<file path="config.mk">
export PLATFORM = ihp-sg13g2
export DESIGN_NAME = sig_misr_bank
export DESIGN_NICKNAME = d
export VERILOG_FILES = /design/src/rtl/sig_misr_bank.sv
export SDC_FILE = /design/constraint.sdc
export NUM_CORES = 1
export LEC_CHECK = 0
export ABC_AREA = 1
export BUFFER_PORTS_ARGS = -buffer_cell sg13g2_buf_2
export CELL_PAD_IN_SITES_DETAIL_PLACEMENT = 0
export CELL_PAD_IN_SITES_GLOBAL_PLACEMENT = 1
export CORE_AREA = 18 18 188 123
export CTS_BUF_LIST = sg13g2_buf_16
export DETAILED_ROUTE_END_ITERATION = 16
export DIE_AREA = 0 0 206 141
export GPL_TIMING_DRIVEN = 0
export PLACE_DENSITY = 0.89
export SLEW_MARGIN = 10
export SYNTH_ARGS = -nofsm -noshare
export SYNTH_HDL_FRONTEND = slang
export SYNTH_SLANG_ARGS = --single-unit
</file>
<file path="constraint.sdc">
create_clock -name clock_0 -period 1.1 [get_ports clock_0]
set_input_delay 0.33 -clock clock_0 [delete_from_list [all_inputs] [get_ports clock_0]]
set_output_delay 0.33 -clock clock_0 [all_outputs]
set_load 0.01 [all_outputs]
</file>
<file path="src/rtl/sig_misr_bank.sv">
// sig_misr_bank: per-channel MISR signature bank over a window of DEPTH accepted beats.
// Clock is clock_0 (posedge); clock_1 is the asynchronous active-low reset.
// Optional feature: define SIG_MISR_FOLD_EN to add sig_fold, the XOR of all
// channel signatures, captured on entry to DONE.
module sig_misr_bank #(
   parameter int unsigned W       = 16,
   parameter int unsigned CH      = 4,
   parameter int unsigned DEPTH   = 64,
   parameter logic [W-1:0] RST_VAL = 16'h0239,
   parameter logic [W-1:0] POLY    = 16'h8016
) (
   input  logic                         clock_0,
   input  logic                         clock_1,
   input  logic                         start,
   input  logic                         in_valid,
   input  logic [CH*W-1:0]              in_data,
   input  logic [CH-1:0]                in_mask,
   output logic                         in_ready,
   output logic                         busy,
   output logic                         done,
   output logic [$clog2(DEPTH+1)-1:0]   count,
   output logic [CH*W-1:0]              sig,
   output logic                         overflow
`ifdef SIG_MISR_FOLD_EN
   ,
   output logic [W-1:0]                 sig_fold
`endif
);

   localparam int unsigned CNT_W = $clog2(DEPTH + 1);

   localparam logic [1:0] ST_IDLE = 2'd0;
   localparam logic [1:0] ST_RUN  = 2'd1;
   localparam logic [1:0] ST_DONE = 2'd2;

   logic [1:0]       state_q, state_d;
   logic [CH*W-1:0]  sig_q, sig_d;
   logic [CNT_W-1:0] count_q, count_d;
   logic             overflow_q, overflow_d;
   logic             busy_q, busy_d;
   logic             done_q, done_d;
   logic             accept_c;
   logic             last_beat_c;

   // One MISR step: shift, conditional polynomial feedback, fold in data.
   function automatic logic [W-1:0] misr_step(input logic [W-1:0] s, input logic [W-1:0] d);
      logic [W-1:0] shifted;
      shifted   = {s[W-2:0], 1'b0};
      misr_step = shifted ^ (s[W-1] ? POLY : '0) ^ d;
   endfunction

   // Handshake decode; start always wins over a concurrent beat.
   always_comb begin
      accept_c    = in_valid && busy_q && !start;
      last_beat_c = (count_q == CNT_W'(DEPTH - 1));
   end

   // Run-control next state.
   always_comb begin
      state_d = state_q;
      if (start) begin
         state_d = ST_RUN;
      end else begin
         case (state_q)
            ST_IDLE: state_d = ST_IDLE;
            ST_RUN:  if (accept_c && last_beat_c) state_d = ST_DONE;
            ST_DONE: state_d = ST_DONE;
            default: state_d = ST_IDLE;
         endcase
      end
   end

   // Signature, counter and overflow datapath.
   always_comb begin
      sig_d      = sig_q;
      count_d    = count_q;
      overflow_d = overflow_q;
      if (start) begin
         sig_d      = {CH{RST_VAL}};
         count_d    = '0;
         overflow_d = 1'b0;
      end else if (accept_c) begin
         for (int c = 0; c < CH; c++) begin
            if (in_mask[c]) begin
               sig_d[c*W +: W] = misr_step(sig_q[c*W +: W], in_data[c*W +: W]);
            end
         end
         count_d = count_q + CNT_W'(1);
      end else if (in_valid && !busy_q) begin
         overflow_d = 1'b1;
      end
   end

   // Status flags track the next state so they line up with the state register.
   always_comb begin
      busy_d = (state_d == ST_RUN);
      done_d = (state_d == ST_DONE);
   end

   // State and datapath registers.
   always_ff @(posedge clock_0 or negedge clock_1) begin
      if (!clock_1) begin
         state_q    <= ST_IDLE;
         sig_q      <= {CH{RST_VAL}};
         count_q    <= '0;
         overflow_q <= 1'b0;
         busy_q     <= 1'b0;
         done_q     <= 1'b0;
      end else begin
         state_q    <= state_d;
         sig_q      <= sig_d;
         count_q    <= count_d;
         overflow_q <= overflow_d;
         busy_q     <= busy_d;
         done_q     <= done_d;
      end
   end

`ifdef SIG_MISR_FOLD_EN
   logic [W-1:0] fold_q, fold_d;

   // Fold of the post-update signatures, captured on the DONE-entering edge.
   always_comb begin
      fold_d = fold_q;
      if (start) begin
         fold_d = '0;
      end else if (accept_c && last_beat_c) begin
         fold_d = '0;
         for (int c = 0; c < CH; c++) begin
            fold_d = fold_d ^ sig_d[c*W +: W];
         end
      end
   end

   // Fold register.
   always_ff @(posedge clock_0 or negedge clock_1) begin
      if (!clock_1) begin
         fold_q <= '0;
      end else begin
         fold_q <= fold_d;
      end
   end

   assign sig_fold = fold_q;
`endif

   assign in_ready = busy_q;
   assign busy     = busy_q;
   assign done     = done_q;
   assign count    = count_q;
   assign sig      = sig_q;
   assign overflow = overflow_q;

endmodule

</file>
==> impl_metrics.xml, run 1 <==
<?xml version="1.0" encoding="UTF-8"?>
<metrics>
  <group name="pwr">
    <metric name="final_power" unit="mW">7.81</metric>
    <metric name="vdd.ir_drop.worst" unit="mV">6.14</metric>
    <metric name="cellLeakagePower" unit="nW">578</metric>
    <metric name="p_per_area" unit="nW/um2">860</metric>
  </group>
  <group name="clock_network">
    <metric name="clkSlewWorstSetupHoldPaths" unit="ns">0.02</metric>
    <metric name="cts_num_sinks" unit="">74</metric>
    <metric name="clock-root-buffer" unit="">buf_16</metric>
    <metric name="max-clock-path-buffers" unit="">2</metric>
    <metric name="htree_num_levels" unit="">4</metric>
    <metric name="worstSkewPairLatency" unit="ns">0.22</metric>
    <metric name="tritoncts_clock_tree" unit="">done</metric>
    <metric name="cts_hold_buf" unit="">0</metric>
    <metric name="numCtsBuffers" unit="">17</metric>
  </group>
  <group name="hold_path">
    <metric name="hold_sp" unit="">in_data[0]</metric>
    <metric name="timing.hold.worst_path_depth" unit="">2</metric>
    <metric name="hold-path-endpoint" unit="">sig[0]</metric>
    <metric name="timing.hold.worst.class" unit="">in -&gt; reg</metric>
  </group>
  <group name="floorplan">
    <metric name="initial_util" unit="">0.383</metric>
    <metric name="die_h" unit="um">141</metric>
    <metric name="dieWidth" unit="um">206</metric>
    <metric name="dieArea" unit="um2">29000</metric>
    <metric name="core_area" unit="um2">17300</metric>
    <metric name="tapcell.inserted" unit="">0</metric>
    <metric name="io_pins" unit="">147</metric>
    <metric name="fp-row-count" unit="">27</metric>
  </group>
  <group name="synthesis">
    <metric name="synth_top_cell_by_area" unit="">dfrbpq_1</metric>
    <metric name="synthesis.area" unit="um2">6630</metric>
    <metric name="synth-seq-cells" unit="">74</metric>
    <metric name="mappedNetlistNets" unit="">454</metric>
    <metric name="avgSynthCellArea" unit="um2">17.4</metric>
    <metric name="seq_area_frac_synth" unit="">0.547</metric>
    <metric name="post_synth_main_area_contributors" unit="">dfrbpq_1 (55%), xnor2_1 (11%), o21ai_1 (9.2%), nand2_1 (8.0%), xor2_1 (4.6%)</metric>
    <metric name="syn-instance-count" unit="">382</metric>
    <metric name="yosys_warnings" unit="">1</metric>
    <metric name="yosys.area.top_type_share" unit="">0.547</metric>
    <metric name="synth_cell_types" unit="">21</metric>
  </group>
  <group name="setup_path">
    <metric name="worstSetupEndpointType" unit="">register</metric>
    <metric name="cp.required" unit="ns">1.16</metric>
    <metric name="crit_slowest_cell" unit="">dfrbpq_2</metric>
    <metric name="critical_path.top_delay_family" unit="">buffers and inverters</metric>
    <metric name="critPathLaunchType" unit="">register</metric>
    <metric name="r2r_slack" unit="ns">0.08</metric>
    <metric name="critPathBufInv" unit="">4</metric>
    <metric name="critical_path.max_fanout" unit="">8</metric>
    <metric name="critical_path.cell_chain" unit="">nand2_2 -&gt; inv_4 -&gt; nand2_2 -&gt; nand2_2 -&gt; inv_2 -&gt; buf_4 -&gt; buf_2 -&gt; nand2_1 -&gt; o21ai_1</metric>
    <metric name="timing.reg2reg.worst_path_depth" unit="">9</metric>
    <metric name="r2r-start" unit="">state_q[0]</metric>
    <metric name="worst_r2r_endpoint" unit="">sig[43]</metric>
    <metric name="setup.worst_path.class" unit="">reg -&gt; reg</metric>
    <metric name="cpPeakStageDelay" unit="ns">0.19</metric>
    <metric name="crit_top_cell" unit="">nand2_2</metric>
    <metric name="worst_ep_arrival_time" unit="ns">1.09</metric>
  </group>
  <group name="finish">
    <metric name="total_of_fill_cells_in_the_finished_design" unit="">979</metric>
    <metric name="final_net_count" unit="">653</metric>
    <metric name="fraction_of_final_layout_cells_sized_beyond_drive_strength_1" unit="">0.359</metric>
    <metric name="stdcell_count" unit="">585</metric>
    <metric name="area_growth_syn_to_fin" unit="%">37.1</metric>
    <metric name="insertedDiodeCount" unit="">0</metric>
    <metric name="post_layout_util" unit="">0.525</metric>
  </group>
  <group name="global_routing">
    <metric name="global_route.usage.total" unit="">0.0732</metric>
    <metric name="antenna_violations_before_repair" unit="">0</metric>
    <metric name="grt_pass1_wl" unit="um">23500</metric>
    <metric name="grt-ovfl-total" unit="">0</metric>
    <metric name="first_global_vias" unit="">3364</metric>
    <metric name="grt_max_degree" unit="">17</metric>
  </group>
  <group name="flow_run">
    <metric name="cap_viol_max_count" unit="">0</metric>
  </group>
  <group name="sta">
    <metric name="finClkSkew" unit="ns">0.0102</metric>
    <metric name="setup_viol" unit="">0</metric>
    <metric name="layout_min_cycle_time" unit="ns">1.02</metric>
    <metric name="finalMaxSlewViolations" unit="">0</metric>
    <metric name="final.setup.tns" unit="ns">0</metric>
    <metric name="fmax" unit="MHz">979</metric>
    <metric name="hold_violations" unit="">0</metric>
    <metric name="worst_hold_slack_across_all_endpoints" unit="ns">0.251</metric>
    <metric name="worst_slew_margin_rel" unit="">0.894</metric>
    <metric name="worst_pin_slew" unit="ns">0.265</metric>
    <metric name="pins_over_their_fanout_limit" unit="">1</metric>
    <metric name="finalCritPeriodShare" unit="">0.929</metric>
  </group>
  <group name="detailed_routing">
    <metric name="dr_total_vias" unit="">3112</metric>
    <metric name="drtAntennaViolNets" unit="">0</metric>
    <metric name="vias_per_cell" unit="">5.32</metric>
    <metric name="dr.first_iter.drc_count" unit="">112</metric>
    <metric name="finalWirelength" unit="um">15700</metric>
    <metric name="detailedRoute.firstPassIterationCount" unit="">4</metric>
    <metric name="wl_per_cell" unit="um">26.9</metric>
    <metric name="drcViolationCount" unit="">0</metric>
  </group>
  <group name="place">
    <metric name="hpwlAfterDp" unit="um">12600</metric>
    <metric name="place_inst" unit="">550</metric>
    <metric name="gp_routability_congestion" unit="">0.547</metric>
    <metric name="io_buffer_count" unit="">146</metric>
  </group>
  <group name="status">
    <metric name="violations_in_the_final_reports" unit="">max-fanout violations</metric>
    <metric name="outcome" unit="">finished, violations left</metric>
  </group>
</metrics>
synthesized netlist by cell type, drive strengths merged:
master	number
inv	43
a21oi	12
dfrbpq	74
and3	1
nor2	9
nand2	78
xor2	21
nand2b	7
nand3	6
nor2b	1
nand4	1
nor3	3
buf	10
o21ai	67
xnor2	49
power breakdown:
part           switching (mW)  total (mW)  internal, mW
combinational           0.354       0.703         0.348
sequential             0.0973        3.95          3.85
clock                   0.918        3.16          2.24
total                    1.37        7.81          6.44
worst max-delay path by stage:
| stage | start | end | slack [ns] | cells past startpoint |
|---|---|---|---|---|
| 2_1_floorplan | in_valid | sig[18] | 0.16 | 7 |
| 3_3_place_gp | clock_1 | sig[38] | -0.43 | 1 |
| 3_5_place_dp | start | sig[12] | -0.49 | 9 |
| 4_1_cts | clock_1 | sig[1] | 0.005 | 4 |
| 5_1_grt | state_q[0] | sig[49] | -0.006 | 9 |
| 6_report | state_q[0] | sig[43] | 0.08 | 9 |
cells by family after synthesis:
| family | share of synthesized area |
|---|---|
| xor gates and xnor gates | 0.153 |
| DFF | 0.547 |
| AOI/OAI and AO/OA | 0.108 |
| and+or+nand+nor | 0.127 |
| buffers and inverters | 0.0649 |
metal layers:
metal	GRT usage	wire length, um
Metal4	0	163
Metal5	0	0
Metal2	0.170	8220
Metal3	0.128	7340
through the flow:
stage                     instance area [um2]  worst slack (ns)
after floorplan                          6630             0.161
after global routing                     9090          -0.00650
after detailed placement                 8110            -0.488
final                                    9090            0.0785
after global placement                   7950            -0.428
after CTS                                8990           0.00547
state kept, by name, summed over array words and instances (netlist names):
name and flops:
sig 64, state_q 1, done 1, count 7, overflow 1
worst reg2reg max path: stages (launching register included):
cell	delay [ns]
dfrbpq_2	0.19
nand2_2	0.05
inv_4	0.06
nand2_2	0.05
nand2_2	0.09
inv_2	0.05
buf_4	0.10
buf_2	0.13
nand2_1	0.09
o21ai_1	0.07
final cells by class:
type,count,area [um2],area share
Buffer,10,174,0.0192
Clock buffer,17,771,0.0849
Clock inverter,6,32.7,0.00359
Inverter,43,256,0.0282
Multi-Input combinational cell,255,2600,0.286
Sequential cell,74,3630,0.399
Timing Repair Buffer,180,1630,0.179
repair_timing:
| item | CTS | global route |
|---|---|---|
| hold endpoints to repair | 0 | 0 |
| pin swaps | 4 | 6 |
| endpoints found under the setup margin | 37 | 42 |
| setup buffers | 5 | 7 |
| gates resized for setup | 13 | 11 |
cell usage in the layout, fill, tap and decap left out:
cell | synthesis | routed
nor3_1 | 3 | 2
nand2_2 | 5 | 9
dfrbpq_1 | 74 | 73
buf_4 | 5 | 6
nor2b_1 | 1 | 1
xnor2_1 | 49 | 49
buf_2 | 0 | 156
nand2b_1 | 7 | 7
nor2_1 | 5 | 5
and3_1 | 1 | 1
a21oi_1 | 12 | 12
nand2_1 | 73 | 69
xor2_1 | 21 | 21
o21ai_1 | 67 | 67
buf_8 | 4 | 6
dfrbpq_2 | 0 | 1
nor2_2 | 4 | 4
nor3_2 | 0 | 1
nand3_1 | 6 | 6
buf_1 | 1 | 22
nand4_1 | 1 | 1
inv_2 | 9 | 9
inv_1 | 33 | 39
inv_4 | 1 | 1
buf_16 | 0 | 17
No activity file was read; power rests on OpenSTA's default activity.
==> run 2: changes to the inputs <==
CORE_AREA = 18 18 186 122   (was 18 18 188 123)
DIE_AREA = 0 0 204 140   (was 0 0 206 141)
PLACE_DENSITY = 0.9   (was 0.89)
clock period = 1.3 ns   (was 1.1 ns; I/O delays follow)
==> run 2 against run 1 <==
Against the previous run: die area is 1.7% lower; cell count decreased by 1.2%; cell area is 1.3% lower; critical path depth unchanged; highest routed layer unchanged; clock-buffer cell count stayed put; clock skew decreased by 0.0018 ns; largest cell class unchanged; the flow still finishes with violations (max-fanout violations).
==> impl_metrics.xml, run 2 (synthesis results as in run 1) <==
<?xml version="1.0" encoding="UTF-8"?>
<metrics>
  <group name="finish">
    <metric name="insertedDiodeCount" unit="">0</metric>
    <metric name="largest_reg_flops" unit="">64</metric>
    <metric name="area_growth_syn_to_fin" unit="%">35.3</metric>
    <metric name="layout_commonest_cell" unit="">buf_2</metric>
    <metric name="layout.cells.most_common_list" unit="">buf_2 (149), dfrbpq_1 (74), nand2_1 (70), o21ai_1 (67), xnor2_1 (49)</metric>
    <metric name="final_net_count" unit="">646</metric>
    <metric name="post_layout_util" unit="">0.525</metric>
    <metric name="fraction_of_final_layout_cells_sized_beyond_drive_strength_1" unit="">0.341</metric>
  </group>
  <group name="sta">
    <metric name="worst_hold_slack_across_all_endpoints" unit="ns">0.291</metric>
    <metric name="layout_setup_ws" unit="ns">0.0916</metric>
    <metric name="finalCritPeriodShare" unit="">0.930</metric>
    <metric name="worst_pin_slew" unit="ns">0.242</metric>
    <metric name="worst_slew_margin_rel" unit="">0.904</metric>
    <metric name="setup_viol" unit="">0</metric>
    <metric name="layout_min_cycle_time" unit="ns">1.21</metric>
    <metric name="fmax" unit="MHz">828</metric>
    <metric name="finClkSkew" unit="ns">0.00835</metric>
    <metric name="finalMaxSlewViolations" unit="">0</metric>
    <metric name="grt_setup_unrepaired" unit="">false</metric>
    <metric name="final.setup.tns" unit="ns">0</metric>
    <metric name="hold_violations" unit="">0</metric>
    <metric name="pins_over_their_fanout_limit" unit="">1</metric>
  </group>
  <group name="setup_path">
    <metric name="setup.worst_path.class" unit="">in -&gt; reg</metric>
    <metric name="critical_path.max_fanout" unit="">8</metric>
    <metric name="crit_slowest_cell" unit="">buf_1</metric>
    <metric name="worstSetupEndpointType" unit="">register</metric>
    <metric name="critical_path.cell_chain" unit="">buf_2 -&gt; inv_2 -&gt; buf_2 -&gt; nand2_2 -&gt; inv_2 -&gt; buf_4 -&gt; buf_1 -&gt; nand2_1 -&gt; o21ai_1</metric>
    <metric name="cp.required" unit="ns">1.37</metric>
    <metric name="cpPeakStageDelay" unit="ns">0.18</metric>
    <metric name="worst_ep_arrival_time" unit="ns">1.28</metric>
    <metric name="critPathLaunchType" unit="">input port</metric>
    <metric name="r2r_slack" unit="ns">0.15</metric>
  </group>
  <group name="global_routing">
    <metric name="grt_max_degree" unit="">17</metric>
    <metric name="global_route.usage.total" unit="">0.0756</metric>
    <metric name="antenna_violations_before_repair" unit="">0</metric>
    <metric name="first_global_vias" unit="">3471</metric>
    <metric name="grt_pass1_wl" unit="um">24300</metric>
    <metric name="grt-ovfl-total" unit="">0</metric>
  </group>
  <group name="detailed_routing">
    <metric name="finalWirelength" unit="um">15700</metric>
    <metric name="drtAntennaViolNets" unit="">0</metric>
    <metric name="dr_total_vias" unit="">3102</metric>
    <metric name="dr.first_iter.drc_count" unit="">123</metric>
    <metric name="detailedRoute.firstPassIterationCount" unit="">4</metric>
    <metric name="vias_per_cell" unit="">5.37</metric>
    <metric name="wl_per_cell" unit="um">27.2</metric>
    <metric name="drcViolationCount" unit="">0</metric>
  </group>
  <group name="pwr">
    <metric name="cellLeakagePower" unit="nW">564</metric>
    <metric name="p_per_area" unit="nW/um2">737</metric>
    <metric name="vdd.ir_drop.worst" unit="mV">34.2</metric>
    <metric name="final_power" unit="mW">6.61</metric>
  </group>
  <group name="clock_network">
    <metric name="worstSkewPairLatency" unit="ns">0.22</metric>
    <metric name="tritoncts_clock_tree" unit="">done</metric>
    <metric name="clock-root-buffer" unit="">buf_16</metric>
    <metric name="htree_num_levels" unit="">4</metric>
    <metric name="numCtsBuffers" unit="">17</metric>
    <metric name="max-clock-path-buffers" unit="">2</metric>
    <metric name="cts_num_sinks" unit="">74</metric>
    <metric name="clkSlewWorstSetupHoldPaths" unit="ns">0.02</metric>
    <metric name="cts_hold_buf" unit="">0</metric>
  </group>
  <group name="place">
    <metric name="gp_routability_congestion" unit="">0.546</metric>
    <metric name="dp_slack" unit="ns">-0.267</metric>
    <metric name="hpwlAfterDp" unit="um">12700</metric>
    <metric name="io_buffer_count" unit="">146</metric>
  </group>
  <group name="floorplan">
    <metric name="fp-row-count" unit="">27</metric>
    <metric name="tapcell.inserted" unit="">0</metric>
    <metric name="initial_util" unit="">0.388</metric>
    <metric name="io_pins" unit="">147</metric>
    <metric name="dieArea" unit="um2">28600</metric>
    <metric name="core_area" unit="um2">17100</metric>
    <metric name="die_h" unit="um">140</metric>
    <metric name="dieWidth" unit="um">204</metric>
  </group>
  <group name="status">
    <metric name="outcome" unit="">finished, violations left</metric>
    <metric name="violations_in_the_final_reports" unit="">max-fanout violations</metric>
  </group>
  <group name="hold_path">
    <metric name="timing.hold.worst.class" unit="">reg -&gt; reg</metric>
  </group>
  <group name="flow_run">
    <metric name="cap_viol_max_count" unit="">0</metric>
  </group>
</metrics>
[run 2: layout make-up]
type / count / area (um2)
Sequential cell: 74 / 3630
Multi-Input combinational cell: 255 / 2590
Clock inverter: 6 / 32.7
Timing Repair Buffer: 173 / 1530
Clock buffer: 17 / 771
Inverter: 43 / 256
Buffer: 10 / 174
Fill cell: 1004 / 8130
[run 2: per-layer routing]
metal / vias to the layer above / track usage / routed length [um]
Metal4: 0 / 0 / 63
Metal5: - / 0 / 0
Metal1: 1659 / - / -
Metal3: 18 / 0.132 / 7480
Metal2: 1425 / 0.176 / 8190
[run 2: final timing paths]
path,startpoint,endpoint,depth (start not counted)
setup / recovery,start,sig[28],9
hold / removal,overflow,overflow,2
setup reg to reg,state_q[0],sig[28],9
hold reg to reg,overflow,overflow,2
max in group asynchronous,clock_1,sig[52],4
min in group asynchronous,clock_1,sig[3],2
[run 2: through the flow]
stage                     cell area, um2  instances
after floorplan                     6630        382
after global placement              7950        528
after detailed placement            8120        551
after CTS                           8930        574
after global routing                8970        578
final                               8970        578
[run 2: power breakdown]
part           internal [mW]  total [mW]  switching [mW]
combinational          0.284       0.580           0.295
clock                   1.90        2.68           0.787
sequential              3.26        3.34          0.0834
total                   5.44        6.61            1.17
[run 2: repair_timing]
action                                  4_1_cts  5_1_grt
endpoints found under the hold margin         0        0
setup buffers                                 0        4
gates resized for setup                       0        6
endpoints found under the setup margin       23       26
pin swaps                                     0        1
[run 2: critical path: cells and delay by family]
kind / cells / cell delay [ns]
AO/OA/AOI/OAI: 1 / 0.07
AND/OR/NAND/NOR: 2 / 0.24
buffers and inverters: 6 / 0.57
==> run 3: changes to the inputs <==
CELL_PAD_IN_SITES_DETAIL_PLACEMENT = 1   (was 0)
CELL_PAD_IN_SITES_GLOBAL_PLACEMENT = 2   (was 1)
CORE_AREA = 18 18 200 131   (was 18 18 186 122)
DIE_AREA = 0 0 218 149   (was 0 0 204 140)
PLACE_DENSITY = 0.93   (was 0.9)
==> run 3 against run 2 <==
Against the previous run: largest power group unchanged; power up 0.46%; non-clock buffer count is 1 higher; cell count rose by 0.17%; die area rose by 14%; routed wire length grew 8.4%; first-iteration DRC count shrank 8.9%; critical path depth down 1; the flow still finishes with violations (max-fanout violations); via count grew 1.2%; sequential share of layout area hardly changed; flip-flop and latch count stayed put; setup slack about the same.
==> impl_metrics.xml, run 3 (synthesis results as in run 1) <==
<?xml version="1.0" encoding="UTF-8"?>
<metrics>
  <group name="clock_network">
    <metric name="worstSkewPairLatency" unit="ns">0.22</metric>
    <metric name="tritoncts_clock_tree" unit="">done</metric>
    <metric name="max-clock-path-buffers" unit="">2</metric>
    <metric name="htree_num_levels" unit="">4</metric>
    <metric name="cts_hold_buf" unit="">0</metric>
    <metric name="numCtsBuffers" unit="">17</metric>
    <metric name="cts_num_sinks" unit="">74</metric>
    <metric name="clock-root-buffer" unit="">buf_16</metric>
    <metric name="clkSlewWorstSetupHoldPaths" unit="ns">0.02</metric>
  </group>
  <group name="sta">
    <metric name="hold_violations" unit="">0</metric>
    <metric name="finalMaxSlewViolations" unit="">0</metric>
    <metric name="layout_min_cycle_time" unit="ns">1.21</metric>
    <metric name="pins_over_their_fanout_limit" unit="">1</metric>
    <metric name="setup_viol" unit="">0</metric>
    <metric name="worst_slew_margin_rel" unit="">0.898</metric>
    <metric name="grt_setup_unrepaired" unit="">false</metric>
    <metric name="finClkSkew" unit="ns">0.0136</metric>
    <metric name="finalCritPeriodShare" unit="">0.930</metric>
    <metric name="layout_setup_ws" unit="ns">0.0913</metric>
    <metric name="worst_pin_slew" unit="ns">0.255</metric>
    <metric name="fmax" unit="MHz">827</metric>
  </group>
  <group name="pwr">
    <metric name="pwr-share-clk" unit="">0.408</metric>
    <metric name="sw_frac_of_total" unit="">0.180</metric>
    <metric name="power_frac_seq" unit="">0.503</metric>
    <metric name="vdd.ir_drop.worst" unit="mV">7.55</metric>
    <metric name="cellLeakagePower" unit="nW">690</metric>
    <metric name="final_power" unit="mW">6.64</metric>
    <metric name="p_per_area" unit="nW/um2">739</metric>
    <metric name="combinationalPowerShare" unit="">0.089</metric>
    <metric name="switching_power" unit="mW">1.20</metric>
    <metric name="internal_power" unit="mW">5.44</metric>
  </group>
  <group name="finish">
    <metric name="layout.cells.most_common_list" unit="">buf_2 (151), dfrbpq_1 (74), nand2_1 (71), o21ai_1 (67), xnor2_1 (49)</metric>
    <metric name="area_occupied_by_multi_input_gates" unit="um2">2580</metric>
    <metric name="total_of_fill_cells_in_the_finished_design" unit="">1379</metric>
    <metric name="area_growth_syn_to_fin" unit="%">35.4</metric>
    <metric name="layout_commonest_cell" unit="">buf_2</metric>
    <metric name="sequential_cell_area" unit="um2">3630</metric>
    <metric name="fraction_of_final_layout_cells_sized_beyond_drive_strength_1" unit="">0.342</metric>
    <metric name="largest_reg_flops" unit="">64</metric>
    <metric name="insertedDiodeCount" unit="">0</metric>
    <metric name="final_net_count" unit="">647</metric>
    <metric name="post_layout_util" unit="">0.451</metric>
  </group>
  <group name="floorplan">
    <metric name="core_area" unit="um2">19900</metric>
    <metric name="dieArea" unit="um2">32500</metric>
    <metric name="tapcell.inserted" unit="">0</metric>
    <metric name="fp-row-count" unit="">29</metric>
    <metric name="dieWidth" unit="um">218</metric>
    <metric name="initial_util" unit="">0.333</metric>
    <metric name="io_pins" unit="">147</metric>
    <metric name="die_h" unit="um">149</metric>
  </group>
  <group name="detailed_routing">
    <metric name="detailedRoute.firstPassIterationCount" unit="">4</metric>
    <metric name="dr.first_iter.drc_count" unit="">112</metric>
    <metric name="wl_metal3" unit="um">8130</metric>
    <metric name="vias_per_cell" unit="">5.42</metric>
    <metric name="drtAntennaViolNets" unit="">0</metric>
    <metric name="finalWirelength" unit="um">17100</metric>
    <metric name="drcViolationCount" unit="">0</metric>
    <metric name="detail_route.wirelength.metal2" unit="um">8750</metric>
    <metric name="wl_per_cell" unit="um">29.5</metric>
    <metric name="dr_total_vias" unit="">3138</metric>
    <metric name="metal4_wirelength" unit="um">187</metric>
  </group>
  <group name="setup_path">
    <metric name="crit_top_cell" unit="">buf_2</metric>
    <metric name="worst_ep_arrival_time" unit="ns">1.29</metric>
    <metric name="cp.required" unit="ns">1.38</metric>
    <metric name="setup.worst_path.class" unit="">in -&gt; reg</metric>
    <metric name="crit_slowest_cell" unit="">buf_1</metric>
    <metric name="cpPeakStageDelay" unit="ns">0.19</metric>
    <metric name="critical_path.cell_chain" unit="">buf_2 -&gt; buf_4 -&gt; buf_1 -&gt; nor2_2 -&gt; inv_2 -&gt; buf_8 -&gt; buf_2 -&gt; o21ai_1</metric>
    <metric name="critPathLaunchType" unit="">input port</metric>
    <metric name="critPathBufInv" unit="">6</metric>
    <metric name="critical_path.top_delay_family" unit="">buffers and inverters</metric>
    <metric name="worst_r2r_endpoint" unit="">sig[40]</metric>
    <metric name="worstSetupEndpointType" unit="">register</metric>
    <metric name="timing.reg2reg.worst_path_depth" unit="">8</metric>
    <metric name="r2r_slack" unit="ns">0.14</metric>
    <metric name="r2r-start" unit="">state_q[0]</metric>
    <metric name="critical_path.max_fanout" unit="">8</metric>
  </group>
  <group name="hold_path">
    <metric name="timing.hold.worst_path_depth" unit="">2</metric>
    <metric name="timing.hold.worst.class" unit="">reg -&gt; reg</metric>
    <metric name="hold_sp" unit="">overflow</metric>
    <metric name="hold-path-endpoint" unit="">overflow</metric>
  </group>
  <group name="global_routing">
    <metric name="grt_pass1_wl" unit="um">25600</metric>
    <metric name="global_route.usage.total" unit="">0.0711</metric>
    <metric name="grt_max_degree" unit="">17</metric>
    <metric name="grt-ovfl-total" unit="">0</metric>
    <metric name="antenna_violations_before_repair" unit="">0</metric>
    <metric name="first_global_vias" unit="">3561</metric>
  </group>
  <group name="place">
    <metric name="dp_slack" unit="ns">-0.306</metric>
    <metric name="hpwlAfterDp" unit="um">13900</metric>
    <metric name="io_buffer_count" unit="">146</metric>
    <metric name="gp_routability_congestion" unit="">0.566</metric>
  </group>
  <group name="status">
    <metric name="violations_in_the_final_reports" unit="">max-fanout violations</metric>
    <metric name="outcome" unit="">finished, violations left</metric>
  </group>
  <group name="flow_run">
    <metric name="cap_viol_max_count" unit="">0</metric>
  </group>
</metrics>
==> run 3: power by group through the flow <==
stage / sequential (mW) / clock (mW) / combinational [mW]
floorplan: 3.37 / 0 / 0.269
global placement: 3.36 / 0 / 0.558
detailed placement: 3.36 / 0 / 0.592
CTS: 3.34 / 2.74 / 0.599
global route: 3.35 / 2.85 / 0.657
finish: 3.34 / 2.71 / 0.591
==> run 3: metal layers <==
metal	track usage	vias up	part of all wire
Metal1	-	1663	-
Metal5	0	-	0
Metal4	0	0	0.011
Metal3	0.122	20	0.48
Metal2	0.168	1455	0.51
==> run 3: area by class of cell <==
cell class	count	area share
buffer	10	0.0194
clock buffer	17	0.0859
inverter	43	0.0285
sequential	74	0.404
multi-input combinational	255	0.288
clock inverter	6	0.00364
timing repair buffer	174	0.171
==> run 3: per-stage QoR <==
step                      hold slack, ns  setup TNS, ns  instance area (um2)  cells
after floorplan                    0.277              0                 6630    382
after global placement             0.281         -21.33                 7950    528
after detailed placement           0.282          -8.54                 8110    550
after CTS                          0.292              0                 8930    573
after global routing               0.272              0                 8980    579
final                              0.290              0                 8980    579
==> run 3: timing repair <==
item,in CTS,in global routing
setup buffers,0,6
pin swaps,0,2
endpoints found under the setup margin,24,21
gates resized for setup,3,4
==> run 3: worst register-to-register path: stages (launching register included) <==
cell and delay (ns):
dfrbpq_1 0.22, nand2_2 0.11, inv_4 0.08, nand2_2 0.07
nor2_2 0.11, inv_2 0.07, buf_8 0.08, buf_1 0.15
o21ai_1 0.13
==> run 3: worst max path at each step <==
stage,startpoint,to,slack (ns),cells past startpoint
6_report,start,sig[48],0.09,8
5_1_grt,state_q[0],sig[40],0.002,9
2_1_floorplan,in_valid,sig[18],0.30,7
4_1_cts,start,sig[11],0.02,8
3_5_place_dp,start,sig[11],-0.31,9
3_3_place_gp,clock_1,sig[54],-0.32,1
